This design was run with modified .lib files in place of the original ASAP7 PDK's. Gate delays, capacitances and power were changed (see the excerpt below), so these are not the results of the original ASAP7. The PDK's .lef, .gds and wire RC files are unchanged.

`config.mk`:
```
export PLATFORM = asap7
export DESIGN_NAME = reset_seq
export DESIGN_NICKNAME = d
export VERILOG_FILES = /design/src/rtl/reset_seq.sv
export SDC_FILE = /design/constraint.sdc
export NUM_CORES = 1
export LEC_CHECK = 0
export ABC_AREA = 0
export ABC_CLOCK_PERIOD_IN_PS = 164
export BC_NLDM_LIB_FILES = /design/modified/asap7sc7p5t_AO_RVT_FF_nldm_211120.lib /design/modified/asap7sc7p5t_INVBUF_RVT_FF_nldm_220122.lib /design/modified/asap7sc7p5t_OA_RVT_FF_nldm_211120.lib /design/modified/asap7sc7p5t_SIMPLE_RVT_FF_nldm_211120.lib /design/modified/asap7sc7p5t_SEQ_RVT_FF_nldm_220123.lib
export BUFFER_PORTS_ARGS = -buffer_cell BUFx2_ASAP7_75t_R
export CORE_AREA = 1 1 6.8 7
export CORNER = BC
export DETAILED_ROUTE_END_ITERATION = 16
export DIE_AREA = 0 0 7.8 8
export PLACE_DENSITY = 0.74
export REMOVE_ABC_BUFFERS = 1
export SETUP_SLACK_MARGIN = 20.0
export SYNTH_ARGS = -nofsm -noshare
export SYNTH_HDL_FRONTEND = slang
export SYNTH_SLANG_ARGS = --single-unit
```
`constraint.sdc`:
```
# times in ps, capacitances in fF
create_clock -name clk -period 164 [get_ports clk]
set_input_delay 8.2 -clock clk [delete_from_list [all_inputs] [get_ports clk]]
set_output_delay 8.2 -clock clk [all_outputs]
set_load 1 [all_outputs]
```
`src/rtl/reset_seq.sv`:
```
// reset_seq: synchronizes reset_n and the cartridge /RST pin, then releases NUM_STAGES
// reset domains one by one. Optional low-pulse filter: RESET_SEQ_GLITCH_FILTER_EN.
//
// state | meaning
// HOLD  | power-on; waiting for synchronized reset_n release
// GAP   | counting STAGE_GAP cycles, then releasing stage idx
// RUN   | all stages released, outputs stable
// SOFT  | cartridge reset seen; waiting SOFT_MIN quiet cycles
module reset_seq #(
  parameter int NUM_STAGES = 3,
  parameter int STAGE_GAP  = 16,
  parameter int SOFT_MIN   = 64,
  parameter int FILT_LEN   = 4
) (
  input  logic                  clk,
  input  logic                  reset_n,
  input  logic                  gb_rst_n,
  output logic [NUM_STAGES-1:0] rst_n_stage,
  output logic                  seq_done,
  output logic                  busy
);

  localparam int MAX_GS  = (STAGE_GAP > SOFT_MIN) ? STAGE_GAP : SOFT_MIN;
  localparam int MAX_ALL = (MAX_GS > FILT_LEN) ? MAX_GS : FILT_LEN;
  localparam int CW      = $clog2(MAX_ALL + 1);
  localparam int IW      = (NUM_STAGES > 1) ? $clog2(NUM_STAGES) : 1;

  localparam logic [CW-1:0]         GAP_LAST  = CW'(STAGE_GAP - 1);
  localparam logic [CW-1:0]         SOFT_LAST = CW'(SOFT_MIN - 1);
  localparam logic [CW-1:0]         CNT_MAX   = '1;
  localparam logic [IW-1:0]         IDX_LAST  = IW'(NUM_STAGES - 1);
  localparam logic [NUM_STAGES-1:0] STAGE_ONE = NUM_STAGES'(1);

  typedef enum logic [1:0] {HOLD, GAP, RUN, SOFT} state_t;

  state_t                  state, state_nxt;
  logic [IW-1:0]           idx, idx_nxt;
  logic [CW-1:0]           cnt, cnt_nxt;
  logic [NUM_STAGES-1:0]   stage_nxt;
  logic                    done_nxt;
  logic [1:0]              r_sync, g_sync;
  logic                    gb_req;

  function automatic logic [CW-1:0] sat_inc(input logic [CW-1:0] v);
    return (v == CNT_MAX) ? v : v + CW'(1);
  endfunction

  always_ff @(posedge clk or negedge reset_n) begin
    if (!reset_n) begin
      r_sync <= '0;
      g_sync <= '0;
    end else begin
      r_sync <= {r_sync[0], 1'b1};
      g_sync <= {g_sync[0], gb_rst_n};
    end
  end

`ifdef RESET_SEQ_GLITCH_FILTER_EN
  localparam logic [CW-1:0] FILT_C = CW'(FILT_LEN);
  logic [CW-1:0] low_run;

  // Counts consecutive synced-low samples; saturating so a held-low pin keeps the request.
  always_ff @(posedge clk or negedge reset_n) begin
    if (!reset_n)              low_run <= '0;
    else if (g_sync[1])        low_run <= '0;
    else if (low_run != FILT_C) low_run <= low_run + CW'(1);
  end

  assign gb_req = (low_run == FILT_C);
`else
  assign gb_req = ~g_sync[1];
`endif

  always_ff @(posedge clk or negedge reset_n) begin
    if (!reset_n) begin
      state       <= HOLD;
      idx         <= '0;
      cnt         <= '0;
      rst_n_stage <= '0;
      seq_done    <= 1'b0;
    end else begin
      state       <= state_nxt;
      idx         <= idx_nxt;
      cnt         <= cnt_nxt;
      rst_n_stage <= stage_nxt;
      seq_done    <= done_nxt;
    end
  end

  always_comb begin
    state_nxt = state;
    idx_nxt   = idx;
    cnt_nxt   = cnt;
    stage_nxt = rst_n_stage;
    done_nxt  = seq_done;
    case (state)
      HOLD: begin
        // Cartridge requests are ignored until the power-on sequence has started.
        if (r_sync[1]) begin
          state_nxt = GAP;
          idx_nxt   = '0;
          cnt_nxt   = '0;
        end
      end
      GAP, RUN: begin
        if (gb_req) begin
          state_nxt = SOFT;
          stage_nxt = '0;
          done_nxt  = 1'b0;
          cnt_nxt   = '0;
        end else if (state == GAP) begin
          if (cnt == GAP_LAST) begin
            cnt_nxt   = '0;
            stage_nxt = rst_n_stage | (STAGE_ONE << idx);
            if (idx == IDX_LAST) begin
              state_nxt = RUN;
              done_nxt  = 1'b1;
            end else begin
              idx_nxt = idx + IW'(1);
            end
          end else begin
            cnt_nxt = sat_inc(cnt);
          end
        end
      end
      SOFT: begin
        if (gb_req) begin
          cnt_nxt = '0;
        end else if (cnt == SOFT_LAST) begin
          state_nxt = GAP;
          idx_nxt   = '0;
          cnt_nxt   = '0;
        end else begin
          cnt_nxt = sat_inc(cnt);
        end
      end
      default: state_nxt = HOLD;
    endcase
  end

  assign busy = (state != RUN);

endmodule
```
`asap7_excerpts/config.mk`:
```
# Some lines of asap7/config.mk
# A value set with ?= is a default, which the design's own settings replace.
export DONT_USE_CELLS          = *x1p*_ASAP7* *xp*_ASAP7*
export DONT_USE_CELLS          += SDF* ICG*
export IO_PLACER_H             ?= M4
export IO_PLACER_V             ?= M5
export MIN_ROUTING_LAYER       ?= M2
export MIN_CLK_ROUTING_LAYER   ?= M4
export MAX_ROUTING_LAYER       ?= M7
```
`asap7_excerpts/tech.lef`:
```
# Some lines of asap7/lef/asap7_tech_1x_201209.lef
LAYER M1
  TYPE ROUTING ;
  DIRECTION VERTICAL ;
  PITCH 0.036 ;
  WIDTH 0.018 ;
END M1
LAYER M2
  TYPE ROUTING ;
  DIRECTION HORIZONTAL ;
  WIDTH 0.018 ;
  PITCH 0.045 0.036 ;
END M2
LAYER M3
  TYPE ROUTING ;
  DIRECTION VERTICAL ;
  PITCH 0.036 ;
  WIDTH 0.018 ;
END M3
LAYER M4
  TYPE ROUTING ;
  DIRECTION HORIZONTAL ;
  PITCH 0.048 ;
  WIDTH 0.024 ;
END M4
LAYER M5
  TYPE ROUTING ;
  DIRECTION VERTICAL ;
  PITCH 0.048 ;
  WIDTH 0.024 ;
END M5
LAYER M6
  TYPE ROUTING ;
  DIRECTION HORIZONTAL ;
  PITCH 0.064 ;
  WIDTH 0.032 ;
END M6
LAYER M7
  TYPE ROUTING ;
  DIRECTION VERTICAL ;
  PITCH 0.064 ;
  WIDTH 0.032 ;
  TYPE ROUTING ;
  DIRECTION VERTICAL ;
END M7
# Some lines of asap7/lef/asap7sc7p5t_28_R_1x_220121a.lef
SITE asap7sc7p5t
  CLASS CORE ;
  SIZE 0.054 BY 0.270 ;
END asap7sc7p5t
```
`asap7_excerpts/setRC.tcl`:
```
# Some lines of asap7/setRC.tcl
# Resistance in kohm and capacitance in fF, per um of wire. Final timing uses extracted values instead.
set_layer_rc -layer M2 -resistance 4.62311E-02 -capacitance 1.84542E-01
set_layer_rc -layer M3 -resistance 3.63251E-02 -capacitance 1.53955E-01
set_layer_rc -layer M4 -resistance 2.03083E-02 -capacitance 1.89434E-01
set_layer_rc -layer M5 -resistance 1.93005E-02 -capacitance 1.71593E-01
set_layer_rc -layer M6 -resistance 1.18619E-02 -capacitance 1.76146E-01
set_layer_rc -layer M7 -resistance 1.25311E-02 -capacitance 1.47030E-01
set_wire_rc -signal -resistance 3.23151E-02 -capacitance 1.73323E-01
set_wire_rc -clock -resistance 5.13971E-02 -capacitance 1.44549E-01
```
`asap7_excerpts/modified/cells.lib`:
```
/* modified .lib: these are not the original PDK's values */
/* Excerpt of the modified library that the flow read. Cells: for some kinds of gate, the type with
   the most instances after synthesis of run 1. It also covers part of the worst setup path after
   synthesis of run 1. Delay tables are given for some arcs of that path, cut to the rows and
   columns near its slews and loads. The other tables are samples, cut to their first index points.
   All files have the units and conditions of the first. Everything else is left out. */
/* /design/modified/asap7sc7p5t_AO_RVT_FF_nldm_211120.lib (modified) */
library (asap7sc7p5t_AO_RVT_FF_nldm_211120) {
  delay_model : table_lookup;
  capacitive_load_unit (1,ff);
  leakage_power_unit : "1pW";
  time_unit : "1ps";
  voltage_unit : "1V";
  input_threshold_pct_fall : 50;
  input_threshold_pct_rise : 50;
  nom_voltage : 0.77;
  output_threshold_pct_fall : 50;
  output_threshold_pct_rise : 50;
  slew_lower_threshold_pct_fall : 10;
  slew_lower_threshold_pct_rise : 10;
  slew_upper_threshold_pct_fall : 90;
  slew_upper_threshold_pct_rise : 90;
  lu_table_template (delay_template_7x7_x1) {
    variable_1 : input_net_transition;
    variable_2 : total_output_net_capacitance;
  }
  cell (AOI21x1_ASAP7_75t_R) {
    area : 0.11664;
    leakage_power () {
      value : 224.603;
    }
    pin (Y) {
      direction : output;
      function : "(!A1 * !B) + (!A2 * !B)";
      timing () {
        related_pin : "A1";
        timing_sense : negative_unate;
        timing_type : combinational;
        cell_rise (delay_template_7x7_x1) {
          index_1 ("5, 10, 20");
          index_2 ("0.36, 0.72, 1.44");
          values ( \
            "3.5212, 4.13258, 5.29746", \
            "4.07593, 4.75559, 5.94065", \
            "4.83488, 5.61748, 7.01469" \
          );
        }
      }
    }
    pin (A1) {
      direction : input;
      capacitance : 1.04142;
      rise_capacitance : 1.02756;
      fall_capacitance : 1.04142;
    }
    pin (A2) {
      direction : input;
      capacitance : 0.915407;
      rise_capacitance : 0.914626;
      fall_capacitance : 0.915407;
    }
    pin (B) {
      direction : input;
      capacitance : 1.04296;
      rise_capacitance : 1.04296;
      fall_capacitance : 1.04087;
    }
  }
}
/* /design/modified/asap7sc7p5t_INVBUF_RVT_FF_nldm_220122.lib (modified) */
library (asap7sc7p5t_INVBUF_RVT_FF_nldm_211120) {
  lu_table_template (delay_template_7x7_x1) {
    variable_1 : input_net_transition;
    variable_2 : total_output_net_capacitance;
  }
  power_lut_template (power_template_7x7_x1) {
    variable_1 : input_transition_time;
    variable_2 : total_output_net_capacitance;
  }
  cell (BUFx2_ASAP7_75t_R) {
    area : 0.0729;
    leakage_power () {
      value : 221.795;
    }
    pin (Y) {
      direction : output;
      function : "A";
      internal_power () {
        related_pin : "A";
        rise_power (power_template_7x7_x1) {
          index_1 ("5, 10");
          index_2 ("1.44, 2.88, 5.76");
          values ( \
            "0.209536, 0.219098, 0.229247", \
            "0.203264, 0.21159, 0.221252" \
          );
        }
      }
    }
    pin (A) {
      direction : input;
      capacitance : 0.478945;
      rise_capacitance : 0.478945;
      fall_capacitance : 0.478666;
    }
  }
  cell (BUFx6f_ASAP7_75t_R) {
    area : 0.1458;
    pin (Y) {
      direction : output;
      function : "A";
      timing () {
        related_pin : "A";
        timing_sense : positive_unate;
        timing_type : combinational;
        cell_fall (delay_template_7x7_x1) {
          index_1 ("10, 20, 40");
          index_2 ("5.76, 11.52, 23.04");
          values ( \
            "8.69078, 10.2921, 13.1063", \
            "10.4891, 12.0611, 14.8738", \
            "13.1022, 14.7471, 17.6204" \
          );
        }
      }
    }
    pin (A) {
      direction : input;
      capacitance : 1.10652;
      rise_capacitance : 1.10652;
      fall_capacitance : 1.10358;
    }
  }
  cell (INVx1_ASAP7_75t_R) {
    area : 0.04374;
    leakage_power () {
      value : 56.7522;
    }
    pin (Y) {
      direction : output;
      function : "!A";
      timing () {
        related_pin : "A";
        timing_sense : negative_unate;
        timing_type : combinational;
        cell_rise (delay_template_7x7_x1) {
          index_1 ("5, 10, 20");
          index_2 ("0.72, 1.44");
          values ( \
            "4.73622, 6.5371", \
            "6.08402, 8.07062", \
            "7.99143, 10.6302" \
          );
        }
      }
    }
    pin (A) {
      direction : input;
      capacitance : 0.724739;
      rise_capacitance : 0.724699;
      fall_capacitance : 0.724739;
    }
  }
}
/* /design/modified/asap7sc7p5t_OA_RVT_FF_nldm_211120.lib (modified) */
library (asap7sc7p5t_OA_RVT_FF_nldm_211120) {
  lu_table_template (delay_template_7x7_x1) {
    variable_1 : input_net_transition;
    variable_2 : total_output_net_capacitance;
  }
  cell (OAI21x1_ASAP7_75t_R) {
    area : 0.11664;
    leakage_power () {
      value : 130.036;
    }
    pin (Y) {
      direction : output;
      function : "(!A1 * !A2) + (!B)";
      timing () {
        related_pin : "A1";
        timing_sense : negative_unate;
        timing_type : combinational;
        cell_rise (delay_template_7x7_x1) {
          index_1 ("5, 10");
          index_2 ("0.72, 1.44, 2.88");
          values ( \
            "5.87056, 7.34583, 10.2002", \
            "7.02973, 8.48186, 11.3449" \
          );
        }
      }
    }
    pin (A1) {
      direction : input;
      capacitance : 1.00376;
      rise_capacitance : 1.00376;
      fall_capacitance : 0.992185;
    }
    pin (A2) {
      direction : input;
      capacitance : 0.873925;
      rise_capacitance : 0.872864;
      fall_capacitance : 0.873925;
    }
    pin (B) {
      direction : input;
      capacitance : 1.1169;
      rise_capacitance : 1.1164;
      fall_capacitance : 1.1169;
    }
  }
}
/* /design/modified/asap7sc7p5t_SIMPLE_RVT_FF_nldm_211120.lib (modified) */
library (asap7sc7p5t_SIMPLE_RVT_FF_nldm_250407) {
  lu_table_template (delay_template_7x7) {
    variable_1 : input_net_transition;
    variable_2 : total_output_net_capacitance;
  }
  power_lut_template (power_template_7x7) {
    variable_1 : input_transition_time;
    variable_2 : total_output_net_capacitance;
  }
  cell (AND3x1_ASAP7_75t_R) {
    area : 0.08748;
    cell_leakage_power : 101.882;
    leakage_power () {
      value : 101.882;
    }
    pin (Y) {
      direction : output;
      function : "(A * B * C)";
      timing () {
        related_pin : "A";
        timing_sense : positive_unate;
        timing_type : combinational;
        cell_rise (delay_template_7x7) {
          index_1 ("5, 10");
          index_2 ("0.72, 1.44, 2.88");
          values ( \
            "9.13961, 10.625, 13.1615", \
            "9.86824, 11.3454, 13.8779" \
          );
        }
      }
    }
    pin (A) {
      direction : input;
      capacitance : 0.522658;
      rise_capacitance : 0.521938;
      fall_capacitance : 0.522658;
    }
    pin (B) {
      direction : input;
      capacitance : 0.489958;
      rise_capacitance : 0.489958;
      fall_capacitance : 0.481021;
    }
    pin (C) {
      direction : input;
      capacitance : 0.516334;
      rise_capacitance : 0.516334;
      fall_capacitance : 0.506782;
    }
  }
  cell (NAND2x1_ASAP7_75t_R) {
    area : 0.08748;
    cell_leakage_power : 132.901;
    leakage_power () {
      value : 132.901;
    }
    pin (Y) {
      direction : output;
      function : "(!A) + (!B)";
    }
    pin (A) {
      direction : input;
      capacitance : 1.23004;
      rise_capacitance : 1.23004;
      fall_capacitance : 1.19165;
    }
    pin (B) {
      direction : input;
      capacitance : 1.23183;
      rise_capacitance : 1.22999;
      fall_capacitance : 1.23183;
    }
  }
  cell (NAND3x1_ASAP7_75t_R) {
    area : 0.16038;
    pin (Y) {
      direction : output;
      function : "(!A) + (!B) + (!C)";
      timing () {
        related_pin : "C";
        timing_sense : negative_unate;
        timing_type : combinational;
        cell_rise (delay_template_7x7) {
          index_1 ("10, 20, 40");
          index_2 ("0.72, 1.44");
          values ( \
            "11.2519, 13.1027", \
            "14.2942, 16.1841", \
            "19.1831, 21.5829" \
          );
        }
      }
    }
    pin (A) {
      direction : input;
      capacitance : 1.61958;
      rise_capacitance : 1.61455;
      fall_capacitance : 1.61958;
    }
    pin (B) {
      direction : input;
      capacitance : 1.57543;
      rise_capacitance : 1.57543;
      fall_capacitance : 1.52427;
    }
    pin (C) {
      direction : input;
      capacitance : 1.52009;
      rise_capacitance : 1.52009;
      fall_capacitance : 1.46343;
    }
  }
  cell (NOR2x1_ASAP7_75t_R) {
    area : 0.08748;
    cell_leakage_power : 94.4982;
    leakage_power () {
      value : 94.4982;
    }
    pin (Y) {
      direction : output;
      function : "(!A * !B)";
      timing () {
        related_pin : "A";
        timing_sense : negative_unate;
        timing_type : combinational;
        cell_rise (delay_template_7x7) {
          index_1 ("5, 10");
          index_2 ("0.72, 1.44");
          values ( \
            "4.8051, 6.14292", \
            "5.6682, 7.04872" \
          );
        }
      }
      internal_power () {
        related_pin : "B";
        rise_power (power_template_7x7) {
          index_1 ("5, 10, 20");
          index_2 ("0.72, 1.44");
          values ( \
            "0.75761, 0.775119", \
            "0.738144, 0.752664", \
            "0.734704, 0.742071" \
          );
        }
      }
    }
    pin (A) {
      direction : input;
      capacitance : 1.31822;
      rise_capacitance : 1.27383;
      fall_capacitance : 1.31822;
    }
    pin (B) {
      direction : input;
      capacitance : 1.33607;
      rise_capacitance : 1.33607;
      fall_capacitance : 1.3337;
    }
  }
  cell (OR3x1_ASAP7_75t_R) {
    area : 0.08748;
    cell_leakage_power : 198.034;
    leakage_power () {
      value : 198.034;
    }
    pin (Y) {
      direction : output;
      function : "(A) + (B) + (C)";
    }
    pin (A) {
      direction : input;
      capacitance : 0.634084;
      rise_capacitance : 0.634084;
      fall_capacitance : 0.632893;
    }
    pin (B) {
      direction : input;
      capacitance : 0.594791;
      rise_capacitance : 0.583416;
      fall_capacitance : 0.594791;
    }
    pin (C) {
      direction : input;
      capacitance : 0.62688;
      rise_capacitance : 0.614168;
      fall_capacitance : 0.62688;
    }
  }
  cell (OR4x1_ASAP7_75t_R) {
    area : 0.10206;
    pin (Y) {
      direction : output;
      function : "(A) + (B) + (C) + (D)";
      timing () {
        related_pin : "C";
        timing_sense : positive_unate;
        timing_type : combinational;
        cell_fall (delay_template_7x7) {
          index_1 ("5, 10");
          index_2 ("2.88, 5.76, 11.52");
          values ( \
            "30.9679, 38.4923, 51.9019", \
            "31.809, 39.3351, 52.7505" \
          );
        }
      }
    }
    pin (A) {
      direction : input;
      capacitance : 0.637222;
      rise_capacitance : 0.637222;
      fall_capacitance : 0.635719;
    }
    pin (B) {
      direction : input;
      capacitance : 0.595236;
      rise_capacitance : 0.58408;
      fall_capacitance : 0.595236;
    }
    pin (C) {
      direction : input;
      capacitance : 0.593964;
      rise_capacitance : 0.581676;
      fall_capacitance : 0.593964;
    }
    pin (D) {
      direction : input;
      capacitance : 0.61153;
      rise_capacitance : 0.59817;
      fall_capacitance : 0.61153;
    }
  }
  cell (TIEHIx1_ASAP7_75t_R) {
    area : 0.04374;
    cell_leakage_power : 1.19349;
    leakage_power () {
      value : 1.19349;
    }
    pin (H) {
      direction : output;
      function : "1";
    }
  }
  cell (XOR2x2_ASAP7_75t_R) {
    area : 0.16038;
    cell_leakage_power : 301.245;
    leakage_power () {
      value : 301.245;
    }
    pin (Y) {
      direction : output;
      function : "(A * !B) + (!A * B)";
      timing () {
        related_pin : "A";
        timing_sense : non_unate;
        timing_type : combinational;
        cell_rise (delay_template_7x7) {
          index_1 ("5, 10");
          index_2 ("1.44, 2.88");
          values ( \
            "15.9602, 17.7464", \
            "16.974, 18.7631" \
          );
        }
      }
    }
    pin (A) {
      direction : input;
      capacitance : 1.06553;
      rise_capacitance : 0.983029;
      fall_capacitance : 1.06553;
    }
    pin (B) {
      direction : input;
      capacitance : 1.15746;
      rise_capacitance : 1.15746;
      fall_capacitance : 1.15046;
    }
  }
}
/* /design/modified/asap7sc7p5t_SEQ_RVT_FF_nldm_220123.lib (modified) */
library (asap7sc7p5t_SEQ_RVT_FF_nldm_220123) {
  lu_table_template (delay_template_7x7) {
    variable_1 : input_net_transition;
    variable_2 : total_output_net_capacitance;
  }
  power_lut_template (passive_power_template_7x1) {
    variable_1 : input_transition_time;
  }
  cell (DFFASRHQNx1_ASAP7_75t_R) {
    area : 0.37908;
    leakage_power () {
      value : 457.61;
    }
    pin (QN) {
      direction : output;
      function : "IQN";
      timing () {
        related_pin : "CLK";
        timing_sense : non_unate;
        timing_type : rising_edge;
        cell_fall (delay_template_7x7) {
          index_1 ("5, 10, 20");
          index_2 ("2.88, 5.76, 11.52");
          values ( \
            "42.0809, 50.7509, 64.7331", \
            "43.465, 52.1324, 66.1141", \
            "45.9892, 54.657, 68.6363" \
          );
        }
      }
    }
    pin (CLK) {
      direction : input;
      capacitance : 0.472963;
      rise_capacitance : 0.472963;
      fall_capacitance : 0.472781;
      internal_power () {
        when : "(!D * !RESETN * !SETN * !QN)";
        rise_power (passive_power_template_7x1) {
          index_1 ("5, 10");
          values ( \
            "0.311085, 0.306584" \
          );
        }
      }
    }
    pin (D) {
      direction : input;
      capacitance : 0.586023;
      rise_capacitance : 0.586023;
      fall_capacitance : 0.58328;
    }
    pin (RESETN) {
      direction : input;
      capacitance : 0.754734;
      rise_capacitance : 0.754734;
      fall_capacitance : 0.752285;
    }
    pin (SETN) {
      direction : input;
      capacitance : 1.09459;
      rise_capacitance : 1.09238;
      fall_capacitance : 1.09459;
    }
    ff (IQN,IQNN) {
      clear : "!SETN";
      clocked_on : "CLK";
      next_state : "!D";
      preset : "!RESETN";
    }
  }
}
```
Results with the modified .lib:
## Use of the excerpt's cells after synthesis of run 1

Instances and area:

| library cell | number | area of all instances (µm²) |
|---|---|---|
| DFFASRHQNx1 | 19 | 7.203 |
| INVx1 | 16 | 0.700 |
| BUFx2 | 11 | 0.802 |
| NOR2x1 | 9 | 0.787 |
| OR3x1 | 9 | 0.787 |
| NAND2x1 | 7 | 0.612 |
| OR4x1 | 6 | 0.612 |
| AND3x1 | 6 | 0.525 |
| AOI21x1 | 4 | 0.467 |
| NAND3x1 | 3 | 0.481 |
| OAI21x1 | 3 | 0.350 |
| BUFx6f | 2 | 0.292 |
| XOR2x2 | 1 | 0.160 |
| TIEHIx1 | 1 | 0.044 |
| other types (16) | 26 | 3.237 |
| all cells | 123 | 17.059 |

## Slew, load and delay along the worst setup path after synthesis of run 1

Ideal clock, no wire load.

- Path kind: reg-to-reg
- Clock arrival at the launching flip-flop: 0.0 ps

Arc by arc:

| library cell | pins | edges | input slew (ps) | load capacitance (fF) | cell delay (ps) |
|---|---|---|---|---|---|
| DFFASRHQNx1 | CLK -> QN | rise -> fall | 0.0 | 3.83 | 43.6 |
| OR4x1 | B -> Y | fall -> fall | 28.2 | 1.10 | 28.5 |
| BUFx6f | A -> Y | fall -> fall | 11.6 | 7.94 | 9.6 |
| OR4x1 | C -> Y | fall -> fall | 5.9 | 3.38 | 32.4 |
| OR3x1 | C -> Y | fall -> fall | 21.9 | 1.46 | 23.9 |
| NAND3x1 | C -> Y | fall -> rise | 11.7 | 0.59 | 11.4 |

- Arrival time: 149.4 ps
- Required time: 150.3 ps
- Slack: 0.9 ps

Results with the modified .lib:
==> results of run 1 <==
[layout make-up]
cell class / count / area share
flip-flops and latches: 19 / 0.339
multi-input cells: 74 / 0.379
repair buffers: 31 / 0.119
well taps: 42 / 0.0577
inverters: 16 / 0.0330
tie cells: 20 / 0.0412
clock buffers: 4 / 0.0309
[cell usage after synthesis (2+ instances only)]
| master | number | area [um^2] |
|---|---|---|
| AND3x1 | 6 | 0.525 |
| NAND3x1 | 3 | 0.481 |
| OR3x1 | 9 | 0.787 |
| OA21x2 | 3 | 0.306 |
| NOR2x1 | 9 | 0.787 |
| AOI21x1 | 4 | 0.467 |
| AO31x2 | 2 | 0.467 |
| NAND2x1 | 7 | 0.612 |
| AND2x2 | 3 | 0.262 |
| INVx1 | 16 | 0.700 |
| OR4x1 | 6 | 0.612 |
| BUFx2 | 11 | 0.802 |
| AO32x1 | 2 | 0.233 |
| OAI21x1 | 3 | 0.350 |
| AO21x1 | 2 | 0.175 |
| OR5x1 | 2 | 0.233 |
| OA211x2 | 2 | 0.233 |
| BUFx6f | 2 | 0.292 |
| DFFASRHQNx1 | 19 | 7.20 |
| OR2x2 | 2 | 0.175 |
[flip-flops by register name (all words and copies together), names as in the netlist]
name,count
cnt,7
g_sync,2
idx,2
r_sync,2
rst_n_stage,3
seq_done,1
state,2
[worst max-delay path by stage]
stage | slack, ps | endpoint | startpoint | cells after the start
global route | 16 | rst_n_stage[1] | cnt[0] | 5
CTS | 20 | rst_n_stage[1] | cnt[0] | 5
finish | 19 | rst_n_stage[1] | cnt[0] | 5
floorplan | -19 | idx[0] | cnt[0] | 4
global placement | 18 | idx[0] | cnt[3] | 4
detailed placement | 14 | idx[0] | cnt[3] | 4
[power breakdown]
| group | leakage [uW] | internal, uW | switching [uW] | total (uW) |
|---|---|---|---|---|
| clock | 0.00150 | 98.7 | 57.4 | 156 |
| sequential | 0.00491 | 132 | 8.60 | 141 |
| combinational | 0.0191 | 84.7 | 106 | 191 |
[stage by stage]
stage | util | instance area (um^2)
2_1_floorplan | - | 16.8
3_3_place_gp | 0.603 | 19.6
4_1_cts | 0.645 | 20.9
6_report | 0.654 | 21.2
5_1_grt | 0.654 | 21.2
3_5_place_dp | 0.603 | 19.6
[cells by family (layout without fill, tap and decap cells)]
| logic type | Yosys count | in the layout |
|---|---|---|
| AOI/OAI and AO/OA | 22 | 22 |
| xor gates and xnor gates | 1 | 1 |
| buffers and inverters | 29 | 51 |
| DFF | 19 | 19 |
| other | 1 | 20 |
| and+or+nand+nor | 51 | 51 |
[critical path, delay by kind of cell (launching register included)]
kind | cells | cell delay [ps]
simple gates | 3 | 79
buf+inv | 1 | 10
compound gates | 1 | 6
flops | 1 | 39
[per-layer routing]
metal | up-vias | routed length, um
M1 | 481 | -
M2 | 641 | 96
M3 | 54 | 152
M4 | 9 | 24
M5 | 0 | 8
M6 | 0 | 0
M7 | - | 0
[what timing repair did]
| action | CTS | global route |
|---|---|---|
| pin swaps | 5 | 1 |
| gates resized for setup | 0 | 2 |
| setup endpoints to repair | 4 | 7 |
| endpoints found under the hold margin | 20 | 0 |
| hold buffers | 6 | 0 |
| setup buffers | 3 | 3 |
==> flow_metrics.tcl, run 1 <==
set metrics [dict create \
    path_class "flop to flop" \
    cts_tree "done" \
    die_h_um 8 \
    netlist_instances 123 \
    clk-insertion-delay-late_ps 20 \
    maxCapViolations 0 \
    multi_input_area_um2 8.05 \
    root_buffer "BUFx2" \
    grt_setup_unrepaired "yes" \
    status "finished, final reports clean" \
    p_leak_uw 0.0255 \
    max-vdd-ir-drop_mv 15.9 \
    hold_viol 0 \
    power_density_nw_per_um2 23000 \
    synth.avg_cell_area_um2 0.139 \
    diodes 0 \
    coreArea_um2 32.5 \
    max_stage_delay_ps 39 \
    fillCellCount 185 \
    yosys_register_bits 19 \
    port_buffers 7 \
    pin_count 8 \
    yosys.area_share.adder 0 \
    fin_crit_ps 145 \
    drcViolationCount 0 \
    place_ws_ps 13.9 \
    total_power_uw 488 \
    yosys.area_share.simple 0.291 \
    grt_pass1_wl_um 490 \
    grt_max_degree 20 \
    holdPathStages 4 \
    clock_sinks 19 \
    relSlewSlack 0.889 \
    cts_max_level 1 \
    worst_slack_ps 19.3 \
    use_m3 0.126 \
    fin_hold_ws_ps 1.74 \
    final_layout_size_suffix_gt1_frac 0.317 \
    synthXorXnorAreaFrac 0.00940 \
    cts_max_path_buffers 2 \
    antenna_left 0 \
    rows 21 \
    max_clock_freq_mhz 6910 \
    tightest_slew_ps 35.4 \
    cts_inserted_buffers 3 \
    worstHoldPathType "primary input to flop" \
    synth_comb_area_leader "simple AND/OR/NAND/NOR gates" \
    wl_per_cell_um 1.36 \
    grt_pass1_vias 1113 \
    finalWeightedCongestion 0.511 \
    cts.clk_slew.worst_paths_ps 16 \
    synth_compound_area_frac 0.170 \
    routed_wl_um 281 \
    yosysWarningCount 1 \
    dpl.cell_count 190 \
    regArea_um2 7.20 \
    layout_commonest_cell "TIEHIx1" \
    crit_required_ps 172 \
    fin_crit_sh 0.882 \
    worstReg2RegStart "cnt[0]" \
    busiest_layer "M2" \
    ys_async_sr_fraction 1.00 \
    syn_to_final_growth_pct 24.4 \
    die_width_um 7.80 \
    post_drt_via_cell_ratio 5.75 \
    grt_overflow 0 \
    worstPathArrival_ps 153 \
    ys_seq_area_frac 0.422 \
    fin_tns_setup_ps 0 \
    synth-main-ff-cell "DFFASRHQNx1" \
    yosysUniqueCellTypes 30 \
    hold_end "g_sync[0]" \
    dp_hpwl_um 215 \
    setup_viol 0 \
    instances_no_fill 206 \
    skew_ps 2.33 \
    worst_setup_path_end_kind "flop" \
    cpMaxStageDelayCell "DFFASRHQNx1" \
    die_area_um2 62.4 \
    ff2ff_path_depth 5 \
    path_cells "OR4x1 > OR4x1 > BUFx3 > OR3x1 > AOI21x1" \
    final_cell_mix "TIEHIx1, DFFASRHQNx1, BUFx3, INVx1, BUFx2" \
    grt_util_m4 0.0163 \
    netlist_area_um2 17.1 \
    rrSetupSlack_ps 19 \
    worst_path_most_repeated_cell "OR4x1" \
    vias 1185 \
    start_kind "flop" \
    slew_viol_final 0 \
    track_usage 0.0607 \
    drt_iter0_drc 20 \
    crit_fanout 4 \
    worstReg2RegEnd "rst_n_stage[1]" \
    worstHoldStart "gb_rst_n" \
    drt_first_pass_iters 4 \
    nets 168 \
    use_m2 0.132 \
    start_util 0.526 \
]
No activity file was read; power rests on OpenSTA's default activity.
==> run 2: changes to the inputs <==
Settings changed: ABC_CLOCK_PERIOD_IN_PS 164 to 150, CORE_AREA 1 1 6.8 7 to 1 1 6.5 6.7, DIE_AREA 0 0 7.8 8 to 0 0 7.5 7.7, PLACE_DENSITY 0.74 to 0.78.
Clock period 164 ps to 150 ps, I/O delays scaled along.
Results with the modified .lib:
==> flow_metrics.tcl, run 2 (synthesis results as in run 1) <==
set metrics [dict create \
    status "finished, final reports clean" \
    tightest_slew_ps 34.0 \
    fin_util 0.751 \
    multi_input_area_um2 8.05 \
    worstPathArrival_ps 150 \
    cts_max_path_buffers 2 \
    cts.clk_slew.worst_paths_ps 15 \
    pin_count 8 \
    coreArea_um2 29.5 \
    maxCapViolations 0 \
    die_h_um 7.70 \
    wl_per_cell_um 1.34 \
    post_drt_via_cell_ratio 5.84 \
    layout_commonest_cell "BUFx3" \
    regMostFlops "cnt" \
    dp_hpwl_um 207 \
    finalWeightedCongestion 0.485 \
    regArea_um2 7.20 \
    grt_pass1_wl_um 501 \
    skew_ps 2.04 \
    largest_reg_flops 7 \
    port_buffers 7 \
    max_clock_freq_mhz 7030 \
    power_density_nw_per_um2 25200 \
    vias 1244 \
    cts_inserted_buffers 3 \
    rows 20 \
    start_kind "flop" \
    routed_wl_um 286 \
    start_util 0.579 \
    max_stage_delay_ps 38 \
    path_cells "OR4x1 > OR4x1 > BUFx3 > OR3x2 > AOI21x1" \
    grt_max_degree 20 \
    setup_viol 0 \
    fillCellCount 166 \
    fin_crit_sh 0.948 \
    fin_tns_setup_ps 0 \
    relSlewSlack 0.894 \
    worst_setup_path_end_kind "flop" \
    clock_sinks 19 \
    syn_to_final_growth_pct 29.7 \
    grt_overflow 0 \
    root_buffer "BUFx2" \
    max-vdd-ir-drop_mv 20.7 \
    die_width_um 7.50 \
    drcViolationCount 0 \
    largestRegisters "cnt: 7 flops, rst_n_stage: 3 flops" \
    nets 177 \
    final_cell_mix "BUFx3, TIEHIx1, DFFASRHQNx1, INVx1, BUFx2" \
    path_class "flop to flop" \
    cts_max_level 1 \
    drt_first_pass_iters 2 \
    slew_viol_final 0 \
    grt_setup_unrepaired "yes" \
    worstHoldPathType "primary input to flop" \
    antenna_left 0 \
    worst_path_most_repeated_cell "OR4x1" \
    crit_family "simple AND/OR/NAND/NOR gates" \
    cpMaxStageDelayCell "DFFASRHQNx1" \
    diodes 0 \
    hold_viol 0 \
    grt_pass1_vias 1190 \
    crit_required_ps 158 \
    cts_tree "done" \
    p_leak_uw 0.0289 \
    crit_fanout 4 \
    critPathBufInv 1 \
    fin_crit_ps 142 \
    final_layout_size_suffix_gt1_frac 0.353 \
    drt_iter0_drc 54 \
    die_area_um2 57.8 \
    clk-insertion-delay-late_ps 20 \
    track_usage 0.0665 \
]
==> run 2: per-layer routing <==
layer,global-route usage,wire (um),vias to the layer above
M7,0,0,-
M1,-,-,499
M4,0.0134,15,8
M6,0,0,0
M3,0.144,153,52
M2,0.139,108,685
M5,0.0274,7,0
==> run 2: layout make-up <==
cell class / instances / share of cell area
clock buffer: 4 / 0.0296
inverter: 16 / 0.0316
multi-input combinational: 74 / 0.364
sequential: 19 / 0.325
tap: 40 / 0.0527
tie: 20 / 0.0395
timing repair buffer: 40 / 0.157
==> run 2: per-stage QoR <==
stage / power [uW] / instances / cell area, um^2 / worst slack, ps / hold WS, ps
after global placement: 349 / 190 / 19.8 / 7.98 / 4.92
after floorplan: 299 / 129 / 16.8 / -32.8 / -7.71
final: 558 / 213 / 22.1 / 7.84 / 1.60
after detailed placement: 350 / 190 / 19.8 / 5.33 / 4.94
after CTS: 541 / 211 / 21.9 / 8.06 / 1.17
after global routing: 574 / 213 / 22.1 / 4.65 / 0.741
==> run 2: worst reg2reg max path, stage by stage, from the launching register on <==
cell and delay [ps]:
DFFASRHQNx1 38, OR4x1 29, OR4x1 26, BUFx3 9, OR3x2 23, AOI21x1 5
==> run 2: report_power, final <==
part	total, uW	switching (uW)	internal, uW
Clock	170	61.8	108
Sequential	155	10.4	145
Combinational	233	120	113
Total	558	193	365
==> run 2: timing repair <==
| item | 4_1_cts | 5_1_grt |
|---|---|---|
| gates resized for setup | 4 | 1 |
| setup endpoints to repair | 10 | 14 |
| setup buffers | 11 | 2 |
| hold endpoints to repair | 20 | 0 |
| pin swaps | 14 | 4 |
| hold buffers | 6 | 0 |
==> run 2: final timing paths <==
kind	from	to	slack [ps]	cells after the start
max reg2reg	cnt[0]	seq_done	8	5
min in group asynchronous	reset_n	g_sync[0]	2	4
min reg2reg	g_sync[0]	g_sync[1]	28	1
min	gb_rst_n	g_sync[0]	2	4
max	cnt[0]	seq_done	8	5
max in group asynchronous	reset_n	cnt[2]	136	4
==> run 3: changes to the inputs <==
Settings changed: CORE_AREA 1 1 6.5 6.7 to 1 1 5.5 7.9, DIE_AREA 0 0 7.5 7.7 to 0 0 6.5 8.9.
Results with the modified .lib:
==> flow_metrics.tcl, run 3 (synthesis results as in run 1) <==
set metrics [dict create \
    diodes 0 \
    pin_count 8 \
    skew_ps 1.71 \
    coreArea_um2 29.9 \
    final_layout_size_suffix_gt1_frac 0.337 \
    die_h_um 8.90 \
    cts_max_path_buffers 2 \
    grt_pass1_vias 1188 \
    largestRegisters "cnt: 7 flops, rst_n_stage: 3 flops" \
    nets 173 \
    regMostFlops "cnt" \
    route.m4.wl_um 22 \
    drcViolationCount 0 \
    worstPathArrival_ps 151 \
    clk-insertion-delay-late_ps 19 \
    m3WireLength_um 170 \
    die_area_um2 57.9 \
    cpMaxStageDelayCell "DFFASRHQNx1" \
    track_usage 0.0672 \
    finalWeightedCongestion 0.499 \
    post_drt_via_cell_ratio 5.70 \
    die_width_um 6.50 \
    fin_util 0.726 \
    worst_setup_path_end_kind "flop" \
    grt_overflow 0 \
    rrSetupSlack_ps 6 \
    routed_wl_um 289 \
    drt_first_pass_iters 4 \
    relSlewSlack 0.898 \
    drt_iter0_drc 15 \
    grt_max_degree 20 \
    cp.depth 5 \
    setup_viol 0 \
    vias 1249 \
    path_class "flop to flop" \
    fin_crit_ps 144 \
    cts.clk_slew.worst_paths_ps 14 \
    tightest_slew_ps 32.8 \
    path_cells "OR4x1 > OR4x1 > BUFx3 > OR3x2 > AOI21x1" \
    worst_path_most_repeated_cell "OR4x1" \
    dpl.cell_count 200 \
    instances_no_fill 219 \
    p_leak_uw 0.0271 \
    critical_path.endpoint "seq_done" \
    cts_inserted_buffers 3 \
    crit_family "simple AND/OR/NAND/NOR gates" \
    status "finished, final reports clean" \
    fin_tns_setup_ps 0 \
    syn_to_final_growth_pct 27.2 \
    clock_sinks 19 \
    worstReg2RegEnd "seq_done" \
    hold_viol 0 \
    critPathBufInv 1 \
    worstHoldPathType "primary input to flop" \
    grt_setup_unrepaired "yes" \
    root_buffer "BUFx2" \
    fin_crit_sh 0.960 \
    final_cell_mix "TIEHIx1, BUFx3, DFFASRHQNx1, INVx1, BUFx2" \
    dp_hpwl_um 222 \
    slew_viol_final 0 \
    crit_required_ps 157 \
    port_buffers 7 \
    max_clock_freq_mhz 6950 \
    grt_pass1_wl_um 498 \
    worstReg2RegStart "cnt[0]" \
    power_density_nw_per_um2 21200 \
    rows 25 \
    ff2ff_path_depth 5 \
    cts_max_level 1 \
    max-vdd-ir-drop_mv 6.48 \
    start_util 0.571 \
    wl_m2_um 87 \
    max_stage_delay_ps 38 \
    wl_per_cell_um 1.32 \
    cts_tree "done" \
    crit_fanout 4 \
    largest_reg_flops 7 \
    startpoint "cnt[0]" \
    start_kind "flop" \
    maxCapViolations 0 \
    antenna_left 0 \
]
==> run 3: cell types whose count changed in the layout (fill, tap and decap cells not counted), sizes merged <==
| cell | before | now |
|---|---|---|
| INV | 16 | 17 |
| BUF | 44 | 39 |
==> run 3: through the flow <==
step | total power, uW | hold slack (ps) | setup slack (ps) | area (um^2)
after global placement | 348 | 4.92 | 7.72 | 20.1
after floorplan | 299 | -7.71 | -32.8 | 16.8
final | 459 | 2.35 | 6.02 | 21.7
after CTS | 454 | 2.44 | 6.06 | 21.6
after detailed placement | 352 | 4.93 | 5.12 | 20.1
after global routing | 475 | 1.57 | 2.30 | 21.7
==> run 3: worst min path at each step <==
stage,cells after the start,end,startpoint
floorplan,0,cnt[0],reset_n
global placement,1,g_sync[0],gb_rst_n
detailed placement,1,g_sync[0],gb_rst_n
CTS,4,g_sync[0],gb_rst_n
global route,4,g_sync[0],gb_rst_n
finish,4,g_sync[0],gb_rst_n
==> run 3: worst min-delay path, delay by kind of cell <==
| family | cells | cell delay (ps) |
|---|---|---|
| buf+inv | 4 | 25 |
==> run 3: repair_timing <==
item | CTS | global route
cloned | 0 | 0
hold buffers | 6 | 0
pin swaps | 15 | 4
setup buffers | 9 | 0
hold endpoints to repair | 20 | 0
setup endpoints to repair | 10 | 12
resized for setup | 2 | 1
==> run 3: power by group <==
part           leakage (uW)  switching [uW]  internal (uW)
sequential          0.00491            10.6            145
clock              0.000389            56.7           27.2
combinational        0.0218             119            101
total                0.0271             186            273
==> run 3: layer usage <==
metal	track usage	vias up	part of all wire
M1	-	491	-
M4	0.0147	13	0.076
M5	0.0235	0	0.028
M6	0	0	0
M2	0.127	677	0.30
M7	0	-	0
M3	0.156	68	0.59
==> run 3: layout make-up <==
type / count / area [um^2]
Timing Repair Buffer: 36 / 3.13
Clock inverter: 1 / 0.0583
Clock buffer: 3 / 0.219
Multi-Input combinational cell: 74 / 8.05
Tie cell: 20 / 0.875
Tap cell: 50 / 1.46
Fill cell: 167 / 8.19
Inverter: 16 / 0.700
Sequential cell: 19 / 7.20
